`src/rtl/gate3_sweep_ctrl_if.sv`:
```
// Handshake/result bundle between a sweep sequencer (master) and gate3_sweep_ctrl (slave).
// Stop exists only when GATE3_SWEEP_LOOP_EN is defined.
interface gate3_sweep_ctrl_if #(
  parameter int unsigned ERRW = 4
);
  logic            Start;
  logic            DutOut;
  logic            VecA;
  logic            VecB;
  logic            VecC;
  logic            Busy;
  logic            Done;
  logic            Pass;
  logic [ERRW-1:0] ErrCnt;
  logic [2:0]      FailVec;
  logic            FailValid;
`ifdef GATE3_SWEEP_LOOP_EN
  logic            Stop;
`endif

  modport master (
`ifdef GATE3_SWEEP_LOOP_EN
    output Stop,
`endif
    output Start, DutOut,
    input  VecA, VecB, VecC, Busy, Done, Pass, ErrCnt, FailVec, FailValid
  );

  modport slave (
`ifdef GATE3_SWEEP_LOOP_EN
    input  Stop,
`endif
    input  Start, DutOut,
    output VecA, VecB, VecC, Busy, Done, Pass, ErrCnt, FailVec, FailValid
  );
endinterface

```
`src/rtl/gate3_sweep_ctrl.sv`:
```
// Sweeps a 3-input gate through all 8 input vectors and checks its output against TRUTH.
// Define GATE3_SWEEP_LOOP_EN to repeat passes until Stop is seen.
module gate3_sweep_ctrl #(
  parameter int unsigned DWELL = 4,
  parameter logic [7:0]  TRUTH = 8'b1000_0000,
  parameter int unsigned ERRW  = 4
) (
  input logic               Clk,
  input logic               Reset,
  gate3_sweep_ctrl_if.slave bus
);
  typedef enum logic [1:0] {
    IDLE   = 2'd0,
    APPLY  = 2'd1,
    SAMPLE = 2'd2,
    DONE   = 2'd3
  } state_t;

  localparam int unsigned    DW         = (DWELL > 1) ? $clog2(DWELL) : 1;
  localparam logic [DW-1:0]  DWELL_LAST = DW'(DWELL - 1);

  state_t            state_r;
  state_t            state_s;
  logic [2:0]        vec_r;
  logic [DW-1:0]     dwell_r;
  logic [ERRW-1:0]   err_r;
  logic              pass_r;
  logic [2:0]        fail_vec_r;
  logic              fail_valid_r;
  logic              busy_r;
  logic              done_r;
  logic              busy_s;
  logic              done_s;
  logic              mismatch_s;
  logic              last_s;
  logic              wrap_s;
  logic [ERRW-1:0]   err_next_s;

  function automatic logic [ERRW-1:0] sat_inc(input logic [ERRW-1:0] v);
    if (&v) begin
      sat_inc = v;
    end else begin
      sat_inc = v + ERRW'(1'b1);
    end
  endfunction

  // Compare and wrap decisions for the current SAMPLE cycle
  always_comb begin
    mismatch_s = (state_r == SAMPLE) && (bus.DutOut != TRUTH[vec_r]);
    last_s     = (vec_r == 3'd7);
    if (mismatch_s) begin
      err_next_s = sat_inc(err_r);
    end else begin
      err_next_s = err_r;
    end
  end

`ifdef GATE3_SWEEP_LOOP_EN
  logic stop_r;

  // Sticky stop request, armed only while a sweep is running
  always_ff @(posedge Clk) begin
    if (Reset) begin
      stop_r <= 1'b0;
    end else if ((state_r == IDLE) && bus.Start) begin
      stop_r <= 1'b0;
    end else if (busy_r && bus.Stop) begin
      stop_r <= 1'b1;
    end
  end

  assign wrap_s = last_s && !stop_r;
`else
  assign wrap_s = 1'b0;
`endif

  // State register
  always_ff @(posedge Clk) begin
    if (Reset) begin
      state_r <= IDLE;
    end else begin
      state_r <= state_s;
    end
  end

  // Next-state logic
  always_comb begin
    state_s = state_r;
    case (state_r)
      IDLE:    if (bus.Start) state_s = APPLY; else state_s = IDLE;
      APPLY:   if (dwell_r == DWELL_LAST) state_s = SAMPLE; else state_s = APPLY;
      SAMPLE:  if (last_s && !wrap_s) state_s = DONE; else state_s = APPLY;
      DONE:    state_s = IDLE;
      default: state_s = IDLE;
    endcase
  end

  // Status outputs decoded from the upcoming state so they register in step with it
  always_comb begin
    busy_s = 1'b0;
    done_s = 1'b0;
    case (state_s)
      APPLY:   busy_s = 1'b1;
      SAMPLE:  busy_s = 1'b1;
      DONE:    done_s = 1'b1;
      default: begin
        busy_s = 1'b0;
        done_s = 1'b0;
      end
    endcase
  end

  // Status output registers
  always_ff @(posedge Clk) begin
    if (Reset) begin
      busy_r <= 1'b0;
      done_r <= 1'b0;
    end else begin
      busy_r <= busy_s;
      done_r <= done_s;
    end
  end

  // Vector, dwell and result datapath
  always_ff @(posedge Clk) begin
    if (Reset) begin
      vec_r        <= 3'd0;
      dwell_r      <= {DW{1'b0}};
      err_r        <= {ERRW{1'b0}};
      pass_r       <= 1'b0;
      fail_vec_r   <= 3'd0;
      fail_valid_r <= 1'b0;
    end else begin
      case (state_r)
        IDLE: begin
          if (bus.Start) begin
            vec_r        <= 3'd0;
            dwell_r      <= {DW{1'b0}};
            err_r        <= {ERRW{1'b0}};
            pass_r       <= 1'b0;
            fail_vec_r   <= 3'd0;
            fail_valid_r <= 1'b0;
          end
        end
        APPLY: begin
          dwell_r <= dwell_r + DW'(1'b1);
        end
        SAMPLE: begin
          err_r   <= err_next_s;
          dwell_r <= {DW{1'b0}};
          if (mismatch_s && !fail_valid_r) begin
            fail_vec_r   <= vec_r;
            fail_valid_r <= 1'b1;
          end
          // Pass reflects the count including this final compare
          if (last_s && !wrap_s) begin
            vec_r  <= 3'd0;
            pass_r <= (err_next_s == {ERRW{1'b0}});
          end else begin
            vec_r <= vec_r + 3'd1;
          end
        end
        DONE: begin
          vec_r <= 3'd0;
        end
        default: begin
          vec_r <= 3'd0;
        end
      endcase
    end
  end

  assign bus.VecA      = vec_r[2];
  assign bus.VecB      = vec_r[1];
  assign bus.VecC      = vec_r[0];
  assign bus.Busy      = busy_r;
  assign bus.Done      = done_r;
  assign bus.Pass      = pass_r;
  assign bus.ErrCnt    = err_r;
  assign bus.FailVec   = fail_vec_r;
  assign bus.FailValid = fail_valid_r;
endmodule

```
`src/flat_wrapper.sv`:
```
// flat-port wrapper written by rule: the top's interface ports become plain ports
module gate3_sweep_ctrl_flat 
#(
  parameter int unsigned DWELL = 4,
  parameter logic [7:0]  TRUTH = 8'b1000_0000,
  parameter int unsigned ERRW  = 4
)
  (Clk, Reset, bus_Start, bus_DutOut, bus_VecA, bus_VecB, bus_VecC, bus_Busy, bus_Done, bus_Pass, bus_ErrCnt, bus_FailVec, bus_FailValid);
  gate3_sweep_ctrl_if #(.ERRW(ERRW)) bus_i ();
  input logic Clk;
  input logic Reset;
  input wire logic [$bits(bus_i.Start)-1:0] bus_Start;
  input wire logic [$bits(bus_i.DutOut)-1:0] bus_DutOut;
  output wire logic [$bits(bus_i.VecA)-1:0] bus_VecA;
  output wire logic [$bits(bus_i.VecB)-1:0] bus_VecB;
  output wire logic [$bits(bus_i.VecC)-1:0] bus_VecC;
  output wire logic [$bits(bus_i.Busy)-1:0] bus_Busy;
  output wire logic [$bits(bus_i.Done)-1:0] bus_Done;
  output wire logic [$bits(bus_i.Pass)-1:0] bus_Pass;
  output wire logic [$bits(bus_i.ErrCnt)-1:0] bus_ErrCnt;
  output wire logic [$bits(bus_i.FailVec)-1:0] bus_FailVec;
  output wire logic [$bits(bus_i.FailValid)-1:0] bus_FailValid;
  assign bus_i.Start = bus_Start;
  assign bus_i.DutOut = bus_DutOut;
  assign bus_VecA = bus_i.VecA;
  assign bus_VecB = bus_i.VecB;
  assign bus_VecC = bus_i.VecC;
  assign bus_Busy = bus_i.Busy;
  assign bus_Done = bus_i.Done;
  assign bus_Pass = bus_i.Pass;
  assign bus_ErrCnt = bus_i.ErrCnt;
  assign bus_FailVec = bus_i.FailVec;
  assign bus_FailValid = bus_i.FailValid;
  gate3_sweep_ctrl #(.DWELL(DWELL), .TRUTH(TRUTH), .ERRW(ERRW)) u_core (.Clk(Clk), .Reset(Reset), .bus(bus_i));
endmodule
```
`config.mk`:
```
export PLATFORM = asap7
export DESIGN_NAME = gate3_sweep_ctrl_flat
export DESIGN_NICKNAME = d
export VERILOG_FILES = /design/src/rtl/gate3_sweep_ctrl_if.sv /design/src/rtl/gate3_sweep_ctrl.sv /design/src/flat_wrapper.sv
export SDC_FILE = /design/constraint.sdc
export NUM_CORES = 1
export LEC_CHECK = 0
export BUFFER_PORTS_ARGS = -buffer_cell BUFx2_ASAP7_75t_R
export CAP_MARGIN = 10
export CELL_PAD_IN_SITES_DETAIL_PLACEMENT = 0
export CELL_PAD_IN_SITES_GLOBAL_PLACEMENT = 2
export CORE_ASPECT_RATIO = 0.9
export CORE_MARGIN = 2.5
export CORE_UTILIZATION = 38
export CORNER = WC
export CTS_BUF_LIST = BUFx16f_ASAP7_75t_R
export DETAILED_ROUTE_END_ITERATION = 16
export PLACE_DENSITY = 0.81
export SLEW_MARGIN = 30
export SYNTH_ARGS = -nofsm -noshare
export SYNTH_HDL_FRONTEND = slang
export SYNTH_SLANG_ARGS = --single-unit
```
`constraint.sdc`:
```
# times in ps, capacitances in fF
create_clock -name Clk -period 786 [get_ports Clk]
set_clock_uncertainty 5 [all_clocks]
set_input_delay 117.9 -clock Clk [delete_from_list [all_inputs] [get_ports Clk]]
set_output_delay 117.9 -clock Clk [all_outputs]
set_load 1 [all_outputs]
```
==> flow_metrics.env, run 1 <==
export IMPL_power_static_leakage_nw=226
export IMPL_internal_power_mw=0.0454
export IMPL_slew_violations=0
export IMPL_dr_pass1_iters=2
export IMPL_core_rowCount=20
export IMPL_synth_seq_cells=19
export IMPL_grt_max_degree=13
export IMPL_synth_seq_area_share_pct=38.5
export IMPL_die_area_um2=125
export IMPL_coreArea_um2=34.7
export IMPL_syn_inst=120
export IMPL_dp_hpwl_um=221
export IMPL_ctsHtreeMaxLevel=1
export IMPL_fin_tns_setup_ps=0
export IMPL_yosysMostFrequentCell="INVx1"
export IMPL_gr_usage_m3_pct=5.44
export IMPL_drc=0
export IMPL_clkPwrFrac_pct=51.9
export IMPL_synth_common_cells="INVx1 (20), DFFHQNx1 (19), OR3x1 (15), AOI21x1 (9)"
export IMPL_cts_setup_buffers=0
export IMPL_initial_core_util_pct=41.5
export IMPL_nNetsFinal=138
export IMPL_worstSetupEndpointType="flip-flop"
export IMPL_overflow=0
export IMPL_grt_util_all_layers_pct=2.94
export IMPL_cts_sinks=19
export IMPL_insertion_delay_ps=51
export IMPL_timing_fmax_mhz=2430
export IMPL_numCtsBuffers=3
export IMPL_place_ws_ps=379
export IMPL_clk_pin_slew_ps=14
export IMPL_clock_path_buffers=2
export IMPL_ir_drop_v=0.00102
export IMPL_diodes=0
export IMPL_synthFlopType="DFFHQNx1"
export IMPL_swShare_pct=19.8
export IMPL_drtIter0Drc=34
export IMPL_drv_cap=0
export IMPL_tightest_slew_ps=160
export IMPL_gp_congestion=0.486
export IMPL_io_pins=18
export IMPL_crit_type="flip-flop to flip-flop"
export IMPL_drive_above_1_share_pct=24.1
export IMPL_fillerInstances=198
export IMPL_final_hold_viol_count=0
export IMPL_synth_top_area_share_pct=38.5
export IMPL_fin_ws_ps=374
export IMPL_synth_top_area_cell="DFFHQNx1"
export IMPL_wl_per_cell_um=1.69
export IMPL_cp_start_kind="flip-flop"
export IMPL_min_path_type="flip-flop to flip-flop"
export IMPL_grt_pass1_wl_um=481
export IMPL_dr_total_vias=1027
export IMPL_port_buffers=17
export IMPL_vias_per_cell=5.94
export IMPL_grt_util_m2_pct=6.24
export IMPL_fin_area_um2=17.2
export IMPL_finalCritPeriodShare_pct=52.5
export IMPL_cts_resized=0
export IMPL_maxSlewHeadroom_pct=49.9
export IMPL_grt_pass1_vias=989
export IMPL_cts_tree="done"
export IMPL_syn_avg_cell_area_um2=0.120
export IMPL_cp_required_ps=827
export IMPL_dieWidth_um=11.5
export IMPL_syn_area_um2=14.4
export IMPL_busiest_layer="M2"
export IMPL_path_max_fanout=12
export IMPL_outcome="finished, final reports clean"
export IMPL_cts_root_buf="BUFx16f"
export IMPL_synthTopCellsByArea="DFFHQNx1 (38%), OR3x1 (9.1%), AOI21x1 (7.3%)"
export IMPL_async_flop_share_pct=0
export IMPL_synth_fp_nets=124
export IMPL_final_min_clock_period_ps=412
export IMPL_power_switching_mw=0.0113
export IMPL_report_final_setup_viol=0
export IMPL_ys_types=23
export IMPL_area_delta_synth_final_pct=19.4
export IMPL_place_area_um2=16.2
export IMPL_pwr_share_comb_pct=6.1
export IMPL_power_share_sequential_pct=41.9
export IMPL_die_h_um=10.8
export IMPL_yosysWarnings=1
export IMPL_grtUsagem4_pct=2.05
export IMPL_ant_nets=0
export IMPL_drt_total_wl_um=293
export IMPL_hold_buffers=0
export IMPL_rsz0062_at_grt="no"
export IMPL_crit_arrival_ps=453
export IMPL_power_density_nw_per_um2=3300
layer usage:
layer / wire length (µm) / share of wire [%] / vias up
M7: 0 / 0 / -
M6: 0 / 0 / 0
M5: 4 / 1.4 / 0
M4: 29 / 9.9 / 13
M3: 138 / 47 / 41
M2: 120 / 41 / 544
M1: - / - / 429
registers in the layout (all words and copies together) (netlist names), named ones only:
| register | flops |
|---|---|
| u_core.dwell_r | 2 |
| u_core.vec_r | 3 |
| u_core.bus.Busy | 1 |
| u_core.bus.ErrCnt | 4 |
| u_core.bus.Pass | 1 |
| u_core.bus.Done | 1 |
| u_core.bus.FailValid | 1 |
| u_core.bus.FailVec | 3 |
| u_core.state_r | 2 |
cell usage in the layout, fill, tap and decap left out:
cell type,count
OAI21x1,6
NOR2x1,3
XOR2x1,1
OR5x1,1
AOI22x1,2
OR4x1,4
NAND2x1,6
AND4x2,1
AND4x1,3
AND2x2,1
AO21x1,6
AND3x1,5
BUFx2,17
XNOR2x2,1
OA211x2,3
INVx1,21
OR2x2,1
OR3x1,15
OA21x2,4
DFFHQNx1,19
AOI21x1,9
BUFx16f,3
INVx2,1
power groups by stage:
stage / combinational, mW / clock, mW / sequential (mW)
floorplan: 0.00315 / 0 / 0.0240
global placement: 0.00349 / 0 / 0.0244
detailed placement: 0.00353 / 0 / 0.0244
CTS: 0.00354 / 0.0299 / 0.0238
global route: 0.00373 / 0.0306 / 0.0239
finish: 0.00349 / 0.0295 / 0.0239
worst max-delay path: stages (launching register included):
cell,delay [ps]
DFFHQNx1,140
INVx2,62
OR4x1,90
OR5x1,79
AND4x2,31
cell families (layout without fill, tap and decap cells):
group                     Yosys count  after routing  share of synthesized area [%]
and+or+nand+nor                    40             40                           25.4
AOI/OAI and AO/OA                  30             30                           23.1
buffers and inverters              29             42                           10.7
DFF                                19             19                           38.5
xor gates and xnor gates            2              2                           2.33
final cells by class:
class / count / area, µm² / share of cell area, %
Clock buffer: 3 / 0.962 / 5.59
Clock inverter: 1 / 0.0437 / 0.254
Inverter: 21 / 0.933 / 5.42
Multi-Input combinational cell: 72 / 7.32 / 42.5
Sequential cell: 19 / 5.54 / 32.2
Tap cell: 40 / 1.17 / 6.78
Timing Repair Buffer: 17 / 1.24 / 7.20
through the flow:
| step | instances | total power [mW] | utilization, % | hold slack, ps |
|---|---|---|---|---|
| final | 173 | 0.0569 | 49.6 | 89.5 |
| after global routing | 173 | 0.0582 | 49.6 | 94.0 |
| after CTS | 173 | 0.0572 | 49.6 | 90.3 |
| after detailed placement | 169 | 0.0279 | 46.7 | 89.8 |
| after global placement | 169 | 0.0279 | 46.7 | 88.4 |
| after floorplan | 120 | 0.0272 | - | 82.6 |
final timing paths:
kind | cells after the start | startpoint | to | slack [ps]
worst min-delay path | 3 | u_core.bus.Pass | u_core.bus.Pass | 90
worst max-delay path | 4 | u_core.state_r[0] | u_core.bus.ErrCnt[2] | 374
worst max register to register | 4 | u_core.state_r[0] | u_core.bus.ErrCnt[2] | 374
worst min register to register | 3 | u_core.bus.Pass | u_core.bus.Pass | 90
Note: power is estimated with default switching activity, not from simulation.
==> run 2: changes to the inputs <==
Settings changed: ABC_AREA set to 1, CORE_UTILIZATION 38 to 35, PLACE_DENSITY 0.81 to 0.75.
Clock period 786 ps to 430 ps, I/O delays scaled along.
==> run 2 against run 1 <==
  * Maximum frequency grew 16%
  * Via count decreased by 4.2%
  * Synthesized cell count grew 4.2%
  * Global-route usage shrank 0.091 points
  * Cell count up 8.1%
  * Total power is 81% higher
  * Worst setup slack got worse by 300 ps
  * Count of clock-buffer cells in the layout unchanged
  * Register-to-register slack got worse by 300 ps
  * Synthesized area grew 4.5%
  * Critical path depth increased by 3
  * Largest power group unchanged
==> flow_metrics.env, run 2 <==
export IMPL_outcome="finished, final reports clean"
export IMPL_dr_pass1_iters=3
export IMPL_crit_arrival_ps=378
export IMPL_nNetsFinal=148
export IMPL_report_final_setup_viol=0
export IMPL_dr_total_vias=984
export IMPL_reg2reg_slack_ps=76
export IMPL_startpoint="u_core.state_r[1]"
export IMPL_path_max_fanout=8
export IMPL_timing_rr_start="u_core.state_r[1]"
export IMPL_pwr_share_comb_pct=6.1
export IMPL_final_util_pct=45.1
export IMPL_worstSetupEndpointType="flip-flop"
export IMPL_vias_per_cell=5.26
export IMPL_worstHoldStart="Reset"
export IMPL_drive_above_1_share_pct=36.4
export IMPL_grt_max_degree=11
export IMPL_fin_ws_ps=75.8
export IMPL_yosysWarnings=1
export IMPL_cts_setup_buffers=0
export IMPL_final_common_cell="INVx1"
export IMPL_coreArea_um2=40.7
export IMPL_clkPwrFrac_pct=52.1
export IMPL_power_switching_mw=0.0197
export IMPL_cp_required_ps=453
export IMPL_synth_fp_nets=129
export IMPL_synth_top_area_cell="DFFHQNx1"
export IMPL_syn_area_um2=15.0
export IMPL_numCtsBuffers=3
export IMPL_rsz0062_at_grt="no"
export IMPL_core_rowCount=22
export IMPL_synth_seq_area_share_pct=36.8
export IMPL_die_h_um=11.2
export IMPL_power_static_leakage_nw=250
export IMPL_synthFlopType="DFFHQNx1"
export IMPL_clk_pin_slew_ps=14
export IMPL_internal_power_mw=0.0831
export IMPL_drc=0
export IMPL_crit_type="flip-flop to flip-flop"
export IMPL_largest_reg_flops=4
export IMPL_power_share_sequential_pct=41.8
export IMPL_cp_start_kind="flip-flop"
export IMPL_whs_ps=44.1
export IMPL_slew_violations=0
export IMPL_grt_pass1_vias=1030
export IMPL_cts_tree="done"
export IMPL_min_path_type="input pin to flip-flop"
export IMPL_fin_tns_setup_ps=0
export IMPL_initial_core_util_pct=36.9
export IMPL_cts_sinks=19
export IMPL_overflow=0
export IMPL_synth_top_area_share_pct=36.8
export IMPL_grt_pass1_wl_um=476
export IMPL_syn_inst=125
export IMPL_ys_types=23
export IMPL_layout_common_cells="INVx1 (21), DFFHQNx1 (19), BUFx2 (18)"
export IMPL_synth_common_cells="INVx1 (20), DFFHQNx1 (19), NOR2x1 (12), OA21x2 (11), AOI21x1 (10)"
export IMPL_wl_per_cell_um=1.56
export IMPL_cts_root_buf="BUFx16f"
export IMPL_insertion_delay_ps=50
export IMPL_dp_hpwl_um=240
export IMPL_grt_util_all_layers_pct=2.84
export IMPL_cts_resized=0
export IMPL_finalPower_mw=0.103
export IMPL_syn_avg_cell_area_um2=0.120
export IMPL_yosysMostFrequentCell="INVx1"
export IMPL_area_delta_synth_final_pct=22.0
export IMPL_maxSlewHeadroom_pct=70.5
export IMPL_tightest_slew_ps=94.5
export IMPL_drt_total_wl_um=291
export IMPL_synth_seq_cells=19
export IMPL_hold_buffers=0
export IMPL_place_ws_ps=70.6
export IMPL_finalCritPeriodShare_pct=82.4
export IMPL_ant_nets=0
export IMPL_clock_path_buffers=2
export IMPL_swShare_pct=19.2
export IMPL_ir_drop_v=0.00240
export IMPL_drv_cap=0
export IMPL_synthTopCellsByArea="DFFHQNx1 (37%), AOI21x1 (7.8%), OA21x2 (7.5%)"
export IMPL_final_hold_viol_count=0
export IMPL_drtIter0Drc=13
export IMPL_diodes=0
export IMPL_io_pins=18
export IMPL_gp_congestion=0.498
export IMPL_ctsHtreeMaxLevel=1
export IMPL_dieWidth_um=11.9
export IMPL_timing_fmax_mhz=2820
export IMPL_async_flop_share_pct=0
export IMPL_die_area_um2=134
export IMPL_port_buffers=17
export IMPL_power_density_nw_per_um2=5610
export IMPL_final_min_clock_period_ps=354
-- run 2: cells by family (layout without fill, tap and decap cells) --
logic type / count (synthesis) / count (layout) / share of synthesized area (%)
AO/OA/AOI/OAI: 38 / 38 / 26.9
AND/OR/NAND/NOR: 38 / 38 / 24.4
buffers and inverters: 28 / 46 / 9.69
flip-flops: 19 / 19 / 36.8
XOR/XNOR: 2 / 2 / 2.13
-- run 2: path summary, 6_finish.rpt --
| kind | to | cells past startpoint |
|---|---|---|
| worst min register to register | u_core.bus.Pass | 3 |
| worst min-delay path | u_core.bus.Pass | 2 |
| worst max-delay path | u_core.bus.ErrCnt[2] | 7 |
| worst max register to register | u_core.bus.ErrCnt[2] | 7 |
-- run 2: worst max-delay path: stages, from the launching register on --
cell	delay (ps)
DFFHQNx1	110
INVx4	27
NAND2x2	48
INVx4	32
AND3x1	39
NAND2x1	29
OAI21x1	21
AOI21x1	20
-- run 2: routing by layer --
| metal | wire length [µm] | vias to the layer above | GRT usage, % |
|---|---|---|---|
| M7 | 0 | - | 0 |
| M6 | 0 | 0 | 0 |
| M5 | 7 | 0 | 0.743 |
| M4 | 34 | 8 | 2.49 |
| M3 | 128 | 28 | 5.20 |
| M2 | 121 | 516 | 5.55 |
| M1 | - | 432 | - |
-- run 2: per-stage QoR --
stage	cell area (µm²)	std cells
after floorplan	15.0	125
after global placement	17.4	183
after detailed placement	17.4	183
after CTS	18.4	187
after global routing	18.4	187
final	18.4	187
-- run 2: cell type report --
type,count,area (µm²)
clock buffer,3,0.962
clock inverter,1,0.0437
fill,214,22.4
inverter,24,1.17
multi-input combinational,78,8.05
sequential,19,5.54
tap,44,1.28
timing repair buffer,18,1.31
-- run 2: power groups by stage --
stage / combinational (mW) / clock, mW / sequential (mW)
floorplan: 0.00528 / 0 / 0.0440
global placement: 0.00640 / 0 / 0.0440
detailed placement: 0.00637 / 0 / 0.0440
CTS: 0.00641 / 0.0544 / 0.0430
global route: 0.00672 / 0.0559 / 0.0430
finish: 0.00633 / 0.0537 / 0.0430
